File: config.mk
export PLATFORM = ihp-sg13g2
export DESIGN_NAME = can_lin_mailbox_rf
export DESIGN_NICKNAME = d
export VERILOG_FILES = /design/src/rtl/can_lin_mb_pkg.sv /design/src/rtl/mb_channel.sv /design/src/rtl/can_lin_mailbox_rf.sv
export SDC_FILE = /design/constraint.sdc
export NUM_CORES = 1
export LEC_CHECK = 0
export BUFFER_PORTS_ARGS = -buffer_cell sg13g2_buf_1
export CELL_PAD_IN_SITES_DETAIL_PLACEMENT = 1
export CELL_PAD_IN_SITES_GLOBAL_PLACEMENT = 2
export CORE_UTILIZATION = 39
export DETAILED_ROUTE_END_ITERATION = 12
export PLACE_DENSITY_LB_ADDON = 0.1
export REMOVE_ABC_BUFFERS = 1
export SETUP_SLACK_MARGIN = 0.02
export SLEW_MARGIN = 0
export SYNTH_ARGS = -nofsm -noshare
export SYNTH_HDL_FRONTEND = slang
export SYNTH_HIERARCHICAL = 1
export SYNTH_SLANG_ARGS = --single-unit
File: constraint.sdc
create_clock -name clk -period 1.3 [get_ports clk]
set_input_delay 0.195 -clock clk [delete_from_list [all_inputs] [get_ports clk]]
set_output_delay 0.195 -clock clk [all_outputs]
set_load 0.1 [all_outputs]
File: src/rtl/can_lin_mb_pkg.sv
// Shared definitions for the CAN/LIN mailbox register file.
package can_lin_mb_pkg;

   localparam int unsigned REGS_PER_CH = 4;

   typedef enum logic [1:0] {
      REG_TXD  = 2'd0,
      REG_RXD  = 2'd1,
      REG_STAT = 2'd2,
      REG_IEN  = 2'd3
   } reg_e;

   localparam int unsigned ST_TXREQ   = 0;
   localparam int unsigned ST_TXDONE  = 1;
   localparam int unsigned ST_MSGREC  = 2;
   localparam int unsigned ST_OVERRUN = 3;

endpackage

File: src/rtl/mb_channel.sv
// One mailbox channel: TX/RX data, sticky status flags, IRQ enables.
module mb_channel
   import can_lin_mb_pkg::*;
#(
   parameter int unsigned DATA_WIDTH = 32
) (
   input  logic                  clk,
   input  logic                  reset,
   input  logic                  wr_en,
   input  reg_e                  reg_sel,
   input  logic [DATA_WIDTH-1:0] wdata,
   input  logic                  tx_done,
   input  logic                  rx_valid,
   input  logic [DATA_WIDTH-1:0] rx_data,
   output logic [DATA_WIDTH-1:0] tx_data,
   output logic                  txreq,
   output logic [DATA_WIDTH-1:0] rd_data,
   output logic                  irq_term
);

   logic [DATA_WIDTH-1:0] txd;
   logic [DATA_WIDTH-1:0] rxd;
   logic                  txdone;
   logic                  msgrec;
   logic                  overrun;
   logic [3:1]            ien;

   logic wr_txd, wr_stat, wr_ien;
   logic set_txreq, clr_txdone, clr_msgrec, clr_overrun;
   logic done_evt;

   assign wr_txd      = wr_en && (reg_sel == REG_TXD);
   assign wr_stat     = wr_en && (reg_sel == REG_STAT);
   assign wr_ien      = wr_en && (reg_sel == REG_IEN);
   assign set_txreq   = wr_stat && wdata[ST_TXREQ];
   assign clr_txdone  = wr_stat && wdata[ST_TXDONE];
   assign clr_msgrec  = wr_stat && wdata[ST_MSGREC];
   assign clr_overrun = wr_stat && wdata[ST_OVERRUN];
   // a host W1S of TXREQ in the same cycle masks tx_done entirely
   assign done_evt    = tx_done && txreq && !set_txreq;

   // register state; hardware set terms are OR-ed after the W1C mask so they win
   always_ff @(posedge clk or negedge reset) begin
      if (!reset) begin
         txd     <= '0;
         rxd     <= '0;
         txreq   <= 1'b0;
         txdone  <= 1'b0;
         msgrec  <= 1'b0;
         overrun <= 1'b0;
         ien     <= '0;
      end else begin
         if (wr_txd && !txreq)
            txd <= wdata;
         if (set_txreq)
            txreq <= 1'b1;
         else if (done_evt)
            txreq <= 1'b0;
         txdone <= done_evt | (txdone & ~clr_txdone);
         if (rx_valid && !msgrec)
            rxd <= rx_data;
         // any rx event keeps MSGREC high, even against a same-cycle W1C
         msgrec  <= rx_valid | (msgrec & ~clr_msgrec);
         overrun <= (rx_valid & msgrec) | (overrun & ~clr_overrun);
         if (wr_ien)
            ien <= wdata[3:1];
      end
   end

   // register read view for the selected offset
   always_comb begin
      rd_data = '0;
      case (reg_sel)
         REG_TXD:  rd_data = txd;
         REG_RXD:  rd_data = rxd;
         REG_STAT: rd_data[3:0] = {overrun, msgrec, txdone, txreq};
         REG_IEN:  rd_data[3:1] = ien;
         default:  rd_data = '0;
      endcase
   end

   assign tx_data  = txd;
   assign irq_term = |({overrun, msgrec, txdone} & ien);

endmodule

File: src/rtl/can_lin_mailbox_rf.sv
// Mailbox register file top: address decode, registered read port, irq OR.
module can_lin_mailbox_rf
   import can_lin_mb_pkg::*;
#(
   parameter int unsigned DATA_WIDTH = 32,
   parameter int unsigned NUM_CH     = 2,
   parameter int unsigned ADDR_WIDTH = 3
) (
   input  logic                         clk,
   input  logic                         reset,
   input  logic                         host_wr,
   input  logic                         host_rd,
   input  logic [ADDR_WIDTH-1:0]        host_addr,
   input  logic [DATA_WIDTH-1:0]        host_wdata,
   output logic [DATA_WIDTH-1:0]        host_rdata,
   output logic                         host_rvalid,
   output logic [NUM_CH*DATA_WIDTH-1:0] tx_data,
   output logic [NUM_CH-1:0]            txreq,
   input  logic [NUM_CH-1:0]            tx_done,
   input  logic [NUM_CH-1:0]            rx_valid,
   input  logic [NUM_CH*DATA_WIDTH-1:0] rx_data,
   output logic                         irq
);

   int unsigned           ch_idx;
   reg_e                  reg_sel;
   logic [DATA_WIDTH-1:0] ch_rd [NUM_CH];
   logic [NUM_CH-1:0]     irq_terms;
   logic [DATA_WIDTH-1:0] rd_mux;

   assign ch_idx  = 32'(host_addr) / REGS_PER_CH;
   assign reg_sel = reg_e'(host_addr[1:0]);

   for (genvar c = 0; c < NUM_CH; c++) begin : g_ch
      logic wr_en;
      assign wr_en = host_wr && (ch_idx == c);
      mb_channel #(.DATA_WIDTH(DATA_WIDTH)) u_ch (
         .clk      (clk),
         .reset    (reset),
         .wr_en    (wr_en),
         .reg_sel  (reg_sel),
         .wdata    (host_wdata),
         .tx_done  (tx_done[c]),
         .rx_valid (rx_valid[c]),
         .rx_data  (rx_data[c*DATA_WIDTH +: DATA_WIDTH]),
         .tx_data  (tx_data[c*DATA_WIDTH +: DATA_WIDTH]),
         .txreq    (txreq[c]),
         .rd_data  (ch_rd[c]),
         .irq_term (irq_terms[c])
      );
   end

   // select the addressed channel; out-of-range channels read as zero
   always_comb begin
      rd_mux = '0;
      for (int unsigned c = 0; c < NUM_CH; c++)
         if (ch_idx == c)
            rd_mux = ch_rd[c];
   end

   // registered read return and combined interrupt
   always_ff @(posedge clk or negedge reset) begin
      if (!reset) begin
         host_rdata  <= '0;
         host_rvalid <= 1'b0;
         irq         <= 1'b0;
      end else begin
         host_rvalid <= host_rd && !host_wr;
         if (host_rd && !host_wr)
            host_rdata <= rd_mux;
         irq <= |irq_terms;
      end
   end

endmodule
## Word level (Yosys, flattened, before mapping)

Index checks and enable logic that the tools add are counted.

- Register bits after elaboration: 176
- Bits of input ports: 107
- Logic and storage cells: 91

- Eq/ne operators: 3
- Multiplexer cells: 12
- Bitwise logic cells: 22
- Reductions and logical operators: 37

Operators with widths:

| cell | count |
|---|---|
| 28-bit one-hot mux with 2 select lines | 2 |
| 32-bit two-way mux | 2 |
| 32-bit zero test | 1 |
| 1-bit logical AND | 25 |
| 3-bit one-hot mux with 4 select lines | 2 |
| 1-bit bitwise AND | 8 |
| 1-bit zero test | 7 |
| 3-bit bitwise AND | 2 |
| 1-bit inverter | 6 |
| 1-bit OR | 6 |
| 1-bit one-hot mux with 3 select lines | 2 |
| 6-bit OR reduction | 1 |
| 2-bit equality test, second input constant | 2 |
| 1-bit two-way mux | 4 |
| 2-bit nonzero test | 2 |
| 2-bit by 1-bit equality test with 1-bit output, second input constant | 1 |
| 2-bit zero test | 1 |

## Logic depth before layout (Yosys ltp)

Gate-level depths: netlist (run 1).

- Depth after elaboration: 8
- Mapped depth: 8
- Mapped depth without buffers: 5

## Cells and area by module

Netlist (run 1), hierarchy kept.

Modules (own cells, without submodules):

| module | times used | cells an instance | area an instance (um^2) | sequential area each (um^2) |
|---|---|---|---|---|
| mb_channel | 2 | 274 | 6051.0 | 3478.2 |
| can_lin_mailbox_rf | 1 | 110 | 3215.1 | 1665.6 |

## Worst setup path after synthesis (run 1)

No wires, ideal clock.

- Path type: register to register
- From: register g_ch[0].u_ch.txreq
- To: register g_ch[0].u_ch.txd[10]
- Setup time: 126 ps
- Arrival: 974 ps
- Setup slack: 199 ps
- Stages on the path, launching flop included: 5
- Buffers on the path: 2
- Clock period less this slack: 1101 ps
- Path through: dfrbpq_1 or4_1 buf_8 buf_16 mux2_1

- Word-level cells in the longest chain between the ends: 2

RTL lines:

| what | RTL line | RTL |
|---|---|---|
| start: declaration | mb_channel.sv:16 | `output logic txreq,` |
| start signal: assignment | mb_channel.sv:47 | `txreq <= 1'b0;` |
| start signal: assignment | mb_channel.sv:56 | `txreq <= 1'b1;` |
| start signal: assignment | mb_channel.sv:58 | `txreq <= 1'b0;` |
| 1-bit zero test | mb_channel.sv:53 | `if (wr_txd && !txreq)` |
| 1-bit logical AND | mb_channel.sv:53 |  |
| end signal: assignment | mb_channel.sv:54 | `txd <= wdata;` |
| end: declaration | mb_channel.sv:21 | `logic [DATA_WIDTH-1:0] txd;` |

Every way passes these cells.
A chain may end at the register's enable or synchronous reset.

## Final worst setup path (run 1)

- From: register g_ch[1].u_ch.txd[0]
- To: output tx_data[32]

RTL lines:

| what | RTL line | RTL |
|---|---|---|
| start: declaration | mb_channel.sv:21 |  |
| start signal: assignment | mb_channel.sv:54 |  |
| end: declaration | can_lin_mailbox_rf.sv:17 | `output logic [NUM_CH*DATA_WIDTH-1:0] tx_data,` |

No word-level cell between the ends.

==> results_dict.tcl, run 1 <==
set metrics [dict create \
    drtPass1Iterations 4 \
    clk_path_buf_depth 3 \
    seq_area_sq_mm 0.00862 \
    core-area_sq_mm 0.0389 \
    avgSynthCellArea_sq_um 23.3 \
    drive_above_1_share_pct 11.3 \
    cp_data_arrival_time_ps 1000 \
    syn_inst 658 \
    path_class "flip-flop to primary output" \
    dr.first_iter.drc_count 227 \
    start_util_pct 39.4 \
    die-width_um 233 \
    critPathLaunchType "flip-flop" \
    max_freq_ghz 0.836 \
    status "complete, but fails checks" \
    totalWireLength_um 37400 \
    hold_class "primary input to flip-flop" \
    rsz0062_at_grt "no" \
    vias 6233 \
    synth_area_sq_mm 0.0153 \
    yosys-top-cells-area "dfrbpq_1, mux2_1, buf_16" \
    clock_latency_ps 370 \
    drc 0 \
    slowest_stage "buf_1" \
    slew-limit-headroom_pct 81.9 \
    dp_hpwl_um 29800 \
    ant_nets 0 \
    violations "fanout limit" \
    p_leak_nw 1270 \
    cts_made_buffers 49 \
    cts.reportedPaths.clkPinSlew_ps 30 \
    path_cells "buf_1" \
    synthTopCellsByCount "mux2_1, dfrbpq_1, nand2_1, nand2b_1, a21oi_1" \
    finalHoldViolations 0 \
    grt.overflow.total 0 \
    nets 1141 \
    finalMaxSlewViolations 0 \
    multi_input_area_sq_mm 0.00569 \
    synth_top_area_cell "dfrbpq_1" \
    yosysMostFrequentCell "mux2_1" \
    synth_warnings 5 \
    place.gp.congestion 0.553 \
    cp_top_family "buffers and inverters" \
    period_needed_ps 1200 \
    cts_tree "done" \
    whs_ps 13.2 \
    dp_slack_ps 1.98 \
    nFillCells 2431 \
    setup_viol 0 \
    grt_max_degree 17 \
    max_stage_delay_ps 380 \
    grt_pass1_wl_um 56100 \
    antenna_found_initial 0 \
    ys_seq_area_share_pct 56.3 \
    vias_per_cell 5.95 \
    port_buffers 206 \
    dieArea_sq_mm 0.0544 \
    clock_skew_ps 4.36 \
    fin_ws_ps 104 \
    setup.worst_path.end_class "primary output" \
    num_rows 52 \
    required_ps 1110 \
    peakVddDrop_mv 15.6 \
    routedWlPerCell_um 35.7 \
    diodes 0 \
    power_density_mw_per_mm2 979 \
    worst_pin_slew_ps 453 \
    crit_fanout 3 \
    area_growth_pct 27.8 \
    synth.distinct_cells 22 \
    root_buffer "buf_8" \
    ys.flop_type "dfrbpq_1" \
    synth_top_area_share_pct 56.3 \
    grt_pass1_vias 7076 \
    h-tree-depth 5 \
    grt_use_total_pct 9.16 \
    drv_fanout 1 \
    crit_buf_inv 1 \
    nWellTaps 0 \
    ios 207 \
    fin_crit_sh_pct 92.0 \
    synth.ff_latch_count 176 \
    cts.sinks 176 \
    die_h_um 233 \
    cap_violations 0 \
]
-- report_power, final --
| part | internal (mW) | switching [mW] | total, mW |
|---|---|---|---|
| registers | 8.87 | 0.581 | 9.45 |
| clock network | 3.69 | 1.79 | 5.48 |
| logic | 1.24 | 2.98 | 4.23 |
| total | 13.8 | 5.35 | 19.2 |
-- path summary, 6_finish.rpt --
kind | to | slack (ps) | cells after the start | from
hold reg to reg | g_ch[0].u_ch/ien[2] | 300 | 2 | g_ch[0].u_ch/ien[2]
max in group asynchronous | g_ch[0].u_ch/rxd[20] | 670 | 4 | reset
hold / removal | g_ch[0].u_ch/msgrec | 10 | 2 | rx_valid[0]
min in group asynchronous | g_ch[0].u_ch/rxd[0] | 230 | 3 | reset
setup reg to reg | g_ch[0].u_ch/rxd[16] | 260 | 4 | g_ch[0].u_ch/msgrec
setup / recovery | tx_data[32] | 100 | 1 | g_ch[1].u_ch/tx_data[0]
-- timing repair --
action | 4_1_cts | 5_1_grt
endpoints found under the hold margin | 37 | 12
resized for setup | 0 | 1
hold buffers | 37 | 12
setup endpoints to repair | 0 | 1
setup buffers | 0 | 0
-- flip-flops by register name, indices dropped and copies added (netlist names) --
register           flops
g_ch.u_ch/ien          6
g_ch.u_ch/msgrec       2
g_ch.u_ch/overrun      2
g_ch.u_ch/rxd         64
g_ch.u_ch/tx_data     64
g_ch.u_ch/txdone       2
g_ch.u_ch/txreq        2
host_rdata            32
host_rvalid            1
irq                    1
-- cell usage in the layout (no fill, tap or decap), types with 2 or more instances in the layout --
| cell type | n |
|---|---|
| nand3b_1 | 4 |
| buf_2 | 31 |
| mux2_2 | 4 |
| mux2_1 | 188 |
| o21ai_1 | 18 |
| dlygate4sd3_1 | 49 |
| nor2b_1 | 5 |
| or4_1 | 2 |
| inv_1 | 26 |
| mux4_1 | 6 |
| buf_16 | 16 |
| nand2_1 | 72 |
| nand3_1 | 2 |
| buf_8 | 53 |
| a21oi_1 | 58 |
| a22oi_1 | 2 |
| nor2_1 | 2 |
| buf_4 | 13 |
| dfrbpq_1 | 176 |
| buf_1 | 258 |
| nand2b_1 | 60 |
-- layer usage --
| layer | GRT usage (%) | wire length, um |
|---|---|---|
| Metal2 | 21.7 | 19600 |
| Metal4 | 0 | 227 |
| Metal3 | 15.5 | 17600 |
| Metal5 | 0 | 0 |
-- logic make-up after synthesis --
family	share of synthesized area [%]
buf+inv	6.59
flops	56.3
mux	24.3
compound gates	4.64
simple gates	8.20
-- metrics by stage --
step                      util, %  power, mW  instances  area (sq um)  TNS, ps
after floorplan                 -       12.5        612         14400   -34840
after global placement       44.2       13.6        934         17200        0
after detailed placement     44.2       13.7        934         17200        0
after CTS                    49.8       19.2       1036         19400        0
after global routing         50.3       19.8       1048         19600        0
final                        50.3       19.2       1048         19600        0
-- cell type report --
type | count | area share, %
clock buffers | 49 | 7.69
clock inverters | 16 | 0.445
multi-input cells | 426 | 29.1
repair buffers | 371 | 18.5
flip-flops and latches | 176 | 44.1
inverters | 10 | 0.278
(Power assumes the default switching activity.)
==> run 2, diff against run 1 <==
--- a/config.mk
+++ b/config.mk
@@ -8,10 +8,10 @@
 export BUFFER_PORTS_ARGS = -buffer_cell sg13g2_buf_1
 export CELL_PAD_IN_SITES_DETAIL_PLACEMENT = 1
 export CELL_PAD_IN_SITES_GLOBAL_PLACEMENT = 2
+export CORE_MARGIN = 35
 export CORE_UTILIZATION = 39
 export DETAILED_ROUTE_END_ITERATION = 12
 export PLACE_DENSITY_LB_ADDON = 0.1
-export REMOVE_ABC_BUFFERS = 1
 export SETUP_SLACK_MARGIN = 0.02
 export SLEW_MARGIN = 0
 export SYNTH_ARGS = -nofsm -noshare
==> run 2 against run 1 <==
  * Setup slack improved by 11 ps
  * The run still ends with fanout limit unresolved
  * Core utilization up 0.37 points
  * Worst hold slack improved by 11 ps
  * Register-to-register slack worse by 60 ps
  * Global-route usage down 2.1 points
  * Die area rose by 32%
  * Non-clock buffer count fell by 5
  * Flip-flop and latch count did not move
  * First-iteration DRC count decreased by 3.1%
  * Sequential power about the same
==> results_dict.tcl, run 2 (synthesized netlist as in run 1, its figures left out) <==
set metrics [dict create \
    status "complete, but fails checks" \
    violations "fanout limit" \
    clk_path_buf_depth 3 \
    area_growth_pct 26.2 \
    required_ps 1110 \
    nWellTaps 0 \
    path_cells "buf_1, buf_2" \
    drtPass1Iterations 4 \
    vias_per_cell 5.88 \
    hold_start "rx_data[60]" \
    drive_above_1_share_pct 10.6 \
    path_class "flip-flop to primary output" \
    ios 207 \
    nFillCells 2374 \
    reg2reg_from "g_ch[1].u_ch/msgrec" \
    cp_data_arrival_time_ps 990 \
    num_rows 51 \
    setup_viol 0 \
    hold_class "primary input to flip-flop" \
    h-tree-depth 5 \
    seq_area_sq_mm 0.00862 \
    nets 1136 \
    p_leak_nw 1240 \
    dp_slack_ps -40.2 \
    fin_cells 1043 \
    start_util_pct 40.2 \
    antenna_found_initial 0 \
    fin_ws_ps 115 \
    grt_use_total_pct 7.08 \
    root_buffer "buf_8" \
    place.gp.congestion 0.572 \
    period_needed_ps 1190 \
    ctsResizeCount 0 \
    port_buffers 206 \
    cts_made_buffers 49 \
    slowest_stage "buf_2" \
    core-area_sq_mm 0.0381 \
    dieArea_sq_mm 0.0719 \
    crit_fanout 4 \
    crit_buf_inv 2 \
    routedWlPerCell_um 37.5 \
    totalWireLength_um 39100 \
    startpoint "g_ch[1].u_ch/txreq" \
    clock_skew_ps 3.89 \
    final_cell_mix "buf_1, mux2_1, dfrbpq_1" \
    combPwrFrac_pct 22.2 \
    cts.sinks 176 \
    swShare_pct 27.9 \
    synth_fp_nets 765 \
    critPathLaunchType "flip-flop" \
    rsz0062_at_grt "no" \
    max_stage_delay_ps 250 \
    ant_nets 0 \
    drv_fanout 1 \
    die_h_um 268 \
    grt.overflow.total 0 \
    vias 6131 \
    dp_hpwl_um 32300 \
    finalHoldViolations 0 \
    dr.first_iter.drc_count 220 \
    pwr-share-clk_pct 28.5 \
    power_density_mw_per_mm2 989 \
    cts_tree "done" \
    ctsHoldBuffers 34 \
    cts.reportedPaths.clkPinSlew_ps 30 \
    drc 0 \
    die-width_um 268 \
    p_int_mw 13.8 \
    worst_pin_slew_ps 477 \
    slew-limit-headroom_pct 81.0 \
    cts_setup_buffers 0 \
    peakVddDrop_mv 18.6 \
    cap_violations 0 \
    fin_crit_sh_pct 91.2 \
    switching_power_mw 5.34 \
    p_seq_share_pct 49.3 \
    grt_max_degree 17 \
    multi_input_area_sq_mm 0.00569 \
    cp_top_family "buffers and inverters" \
    layout_commonest_cell "buf_1" \
    grt_pass1_vias 7053 \
    diodes 0 \
    grt_pass1_wl_um 57000 \
    finalMaxSlewViolations 0 \
    fin_total_pwr_mw 19.1 \
    rrSetupSlack_ps 200 \
    dp_cells 939 \
    clock_latency_ps 370 \
    max_freq_ghz 0.844 \
    setup.worst_path.end_class "primary output" \
]
==> run 2: cell count changes in the layout (fill, tap and decap cells not counted) <==
cell           previous run  this run
buf_1                   258       270
buf_16                   16        17
buf_2                    31        32
buf_8                    53        44
dlygate4sd3_1            49        39
==> run 2: metrics by stage <==
stage | hold slack [ps] | utilization, % | setup TNS [ps] | cell area [sq um]
after global placement | 285 | 44.8 | 0 | 17100
after floorplan | 272 | - | 0 | 15300
final | 24.5 | 50.7 | 0 | 19300
after detailed placement | 301 | 44.9 | -203 | 17100
after global routing | 1.31 | 50.7 | 0 | 19300
after CTS | 0.280 | 50.5 | 0 | 19300
==> run 2: per-layer routing <==
| metal | global-route usage [%] | up-vias | wire length [um] |
|---|---|---|---|
| Metal1 | - | 3188 | - |
| Metal2 | 17.3 | 2892 | 21300 |
| Metal3 | 11.5 | 51 | 17400 |
| Metal4 | 0.0468 | 0 | 322 |
| Metal5 | 0 | - | 0 |
==> run 2: power groups by stage <==
stage | combinational, mW | sequential, mW | clock (mW)
detailed placement | 4.23 | 9.50 | 0
global placement | 4.18 | 9.47 | 0
global route | 4.48 | 9.55 | 5.76
finish | 4.25 | 9.42 | 5.45
floorplan | 1.18 | 11.5 | 0
CTS | 4.30 | 9.45 | 5.52
==> run 2: final timing paths <==
path / to / cells past startpoint
min in group asynchronous: g_ch[0].u_ch/msgrec / 3
worst min-delay path: g_ch[1].u_ch/rxd[28] / 2
worst max-delay path: txreq[1] / 2
worst max register to register: g_ch[1].u_ch/rxd[19] / 4
max in group asynchronous: g_ch[1].u_ch/rxd[30] / 5
worst min register to register: g_ch[1].u_ch/ien[2] / 2
==> run 2: layout make-up <==
cell class / instances / share of cell area [%]
Sequential cell: 176 / 44.6
Multi-Input combinational cell: 426 / 29.4
Timing Repair Buffer: 366 / 17.5
Clock buffer: 49 / 7.78
Clock inverter: 16 / 0.450
Inverter: 10 / 0.282
==> run 3, diff against run 2 <==
==> constraint.sdc (replaced) <==
create_clock -name clk -period 1.3 [get_ports clk]
set_input_delay 0.39 -clock clk [delete_from_list [all_inputs] [get_ports clk]]
set_output_delay 0.39 -clock clk [all_outputs]
set_load 0.1 [all_outputs]
==> run 3 against run 2 <==
  * The flow still finishes with violations (fanout limit)
  * Final cell count fell by 3.1%
  * Clock power is essentially flat
  * Power up 1.0%
  * Global-route usage about the same
  * Register-to-register slack better by 120 ps
  * Maximum frequency decreased by 3.6%
==> results_dict.tcl, run 3 (synthesized netlist as in run 1, its figures left out) <==
set metrics [dict create \
    violations "fanout limit" \
    cp_data_arrival_time_ps 840 \
    grt.overflow.total 0 \
    slowest_stage "buf_2" \
    nFillCells 2389 \
    nWellTaps 0 \
    synth_fp_nets 765 \
    cts_made_buffers 49 \
    dp_hpwl_um 32100 \
    status "complete, but fails checks" \
    place.gp.congestion 0.596 \
    grt_pass1_wl_um 56400 \
    critPathLaunchType "flip-flop" \
    path_cells "buf_2" \
    ant_nets 0 \
    routedWlPerCell_um 38.8 \
    fin_crit_sh_pct 94.5 \
    final_cell_mix "mux2_1, dfrbpq_1, buf_1" \
    cp_top_family "buffers and inverters" \
    cap_violations 0 \
    peakVddDrop_mv 19.0 \
    drc 0 \
    ctsHoldBuffers 0 \
    finalHoldViolations 0 \
    h-tree-depth 5 \
    dieArea_sq_mm 0.0719 \
    period_needed_ps 1230 \
    rsz0062_at_grt "no" \
    drv_fanout 1 \
    antenna_found_initial 0 \
    area_growth_pct 26.1 \
    setup.worst_path.end_class "primary output" \
    vias 5951 \
    nets 1104 \
    totalWireLength_um 39200 \
    start_util_pct 40.2 \
    grt_pass1_vias 6804 \
    cts.reportedPaths.clkPinSlew_ps 30 \
    p_leak_nw 1240 \
    max_freq_ghz 0.814 \
    tns_ps 0 \
    ios 207 \
    crit_buf_inv 1 \
    num_rows 51 \
    vias_per_cell 5.89 \
    grt_use_total_pct 7.10 \
    whs_ps 206 \
    root_buffer "buf_8" \
    port_buffers 206 \
    finalMaxSlewViolations 0 \
    cts_setup_buffers 0 \
    max_stage_delay_ps 250 \
    power_density_mw_per_mm2 1000 \
    hold_class "primary input to flip-flop" \
    required_ps 910 \
    dp_slack_ps -115 \
    grt_max_degree 17 \
    core-area_sq_mm 0.0381 \
    slew-limit-headroom_pct 90.2 \
    worst_pin_slew_ps 245 \
    layout_commonest_cell "mux2_1" \
    cts_tree "done" \
    cts.sinks 176 \
    drtPass1Iterations 4 \
    clock_latency_ps 370 \
    setup_viol 0 \
    diodes 0 \
    drive_above_1_share_pct 22.1 \
    dr.first_iter.drc_count 217 \
    crit_fanout 3 \
    die-width_um 268 \
    die_h_um 268 \
    clk_path_buf_depth 3 \
    path_class "flip-flop to primary output" \
    fin_ws_ps 71.0 \
    clock_skew_ps 5.19 \
]
==> run 3: cell count changes in the layout (fill, tap and decap cells not counted), sizes merged <==
cell / before / now
dlygate4sd3: 39 / 0
buf: 376 / 383
==> run 3: power by group <==
| group | switching, mW | internal, mW |
|---|---|---|
| logic | 3.04 | 1.37 |
| clock network | 1.79 | 3.69 |
| registers | 0.558 | 8.87 |
| total | 5.38 | 13.9 |
==> run 3: layout make-up <==
class / count / area, sq um / share of cell area [%]
clock inverters: 16 / 87.1 / 0.451
inverters: 10 / 54.4 / 0.282
repair buffers: 334 / 3360 / 17.4
multi-input cells: 426 / 5690 / 29.5
clock buffers: 49 / 1500 / 7.79
flip-flops and latches: 176 / 8620 / 44.6
==> run 3: path summary, 6_finish.rpt <==
| kind | cells after the start | startpoint | slack [ps] | endpoint |
|---|---|---|---|---|
| worst max-delay path | 1 | g_ch[0].u_ch/tx_data[31] | 70 | tx_data[31] |
| worst min-delay path | 2 | rx_data[44] | 210 | g_ch[1].u_ch/rxd[12] |
| worst max register to register | 4 | g_ch[0].u_ch/txreq | 320 | g_ch[0].u_ch/tx_data[3] |
| worst min register to register | 2 | g_ch[0].u_ch/ien[1] | 300 | g_ch[0].u_ch/ien[1] |
| max in group asynchronous | 4 | reset | 610 | g_ch[1].u_ch/rxd[21] |
| min in group asynchronous | 2 | reset | 370 | g_ch[1].u_ch/rxd[5] |
==> run 3: metal layers <==
metal,part of all wire [%],track usage (%),wire (um),up-vias
Metal1,-,-,-,3132
Metal2,53,17.2,20900,2788
Metal3,46,11.7,18000,31
Metal4,0.85,0,335,0
Metal5,0,0,0,-
==> run 3: repair_timing <==
action,4_1_cts,5_1_grt
endpoints found under the setup margin,1,13
gates resized for setup,1,13
hold endpoints to repair,0,0
cloned,0,0
==> run 3: through the flow <==
stage | util [%] | total power, mW | cell area [sq um] | cells
2_1_floorplan | - | 12.6 | 15300 | 658
3_5_place_dp | 46.3 | 13.9 | 17600 | 946
6_report | 50.7 | 19.3 | 19300 | 1011
5_1_grt | 50.7 | 20.0 | 19300 | 1011
3_3_place_gp | 46.3 | 13.8 | 17600 | 946
4_1_cts | 50.5 | 19.4 | 19200 | 1011
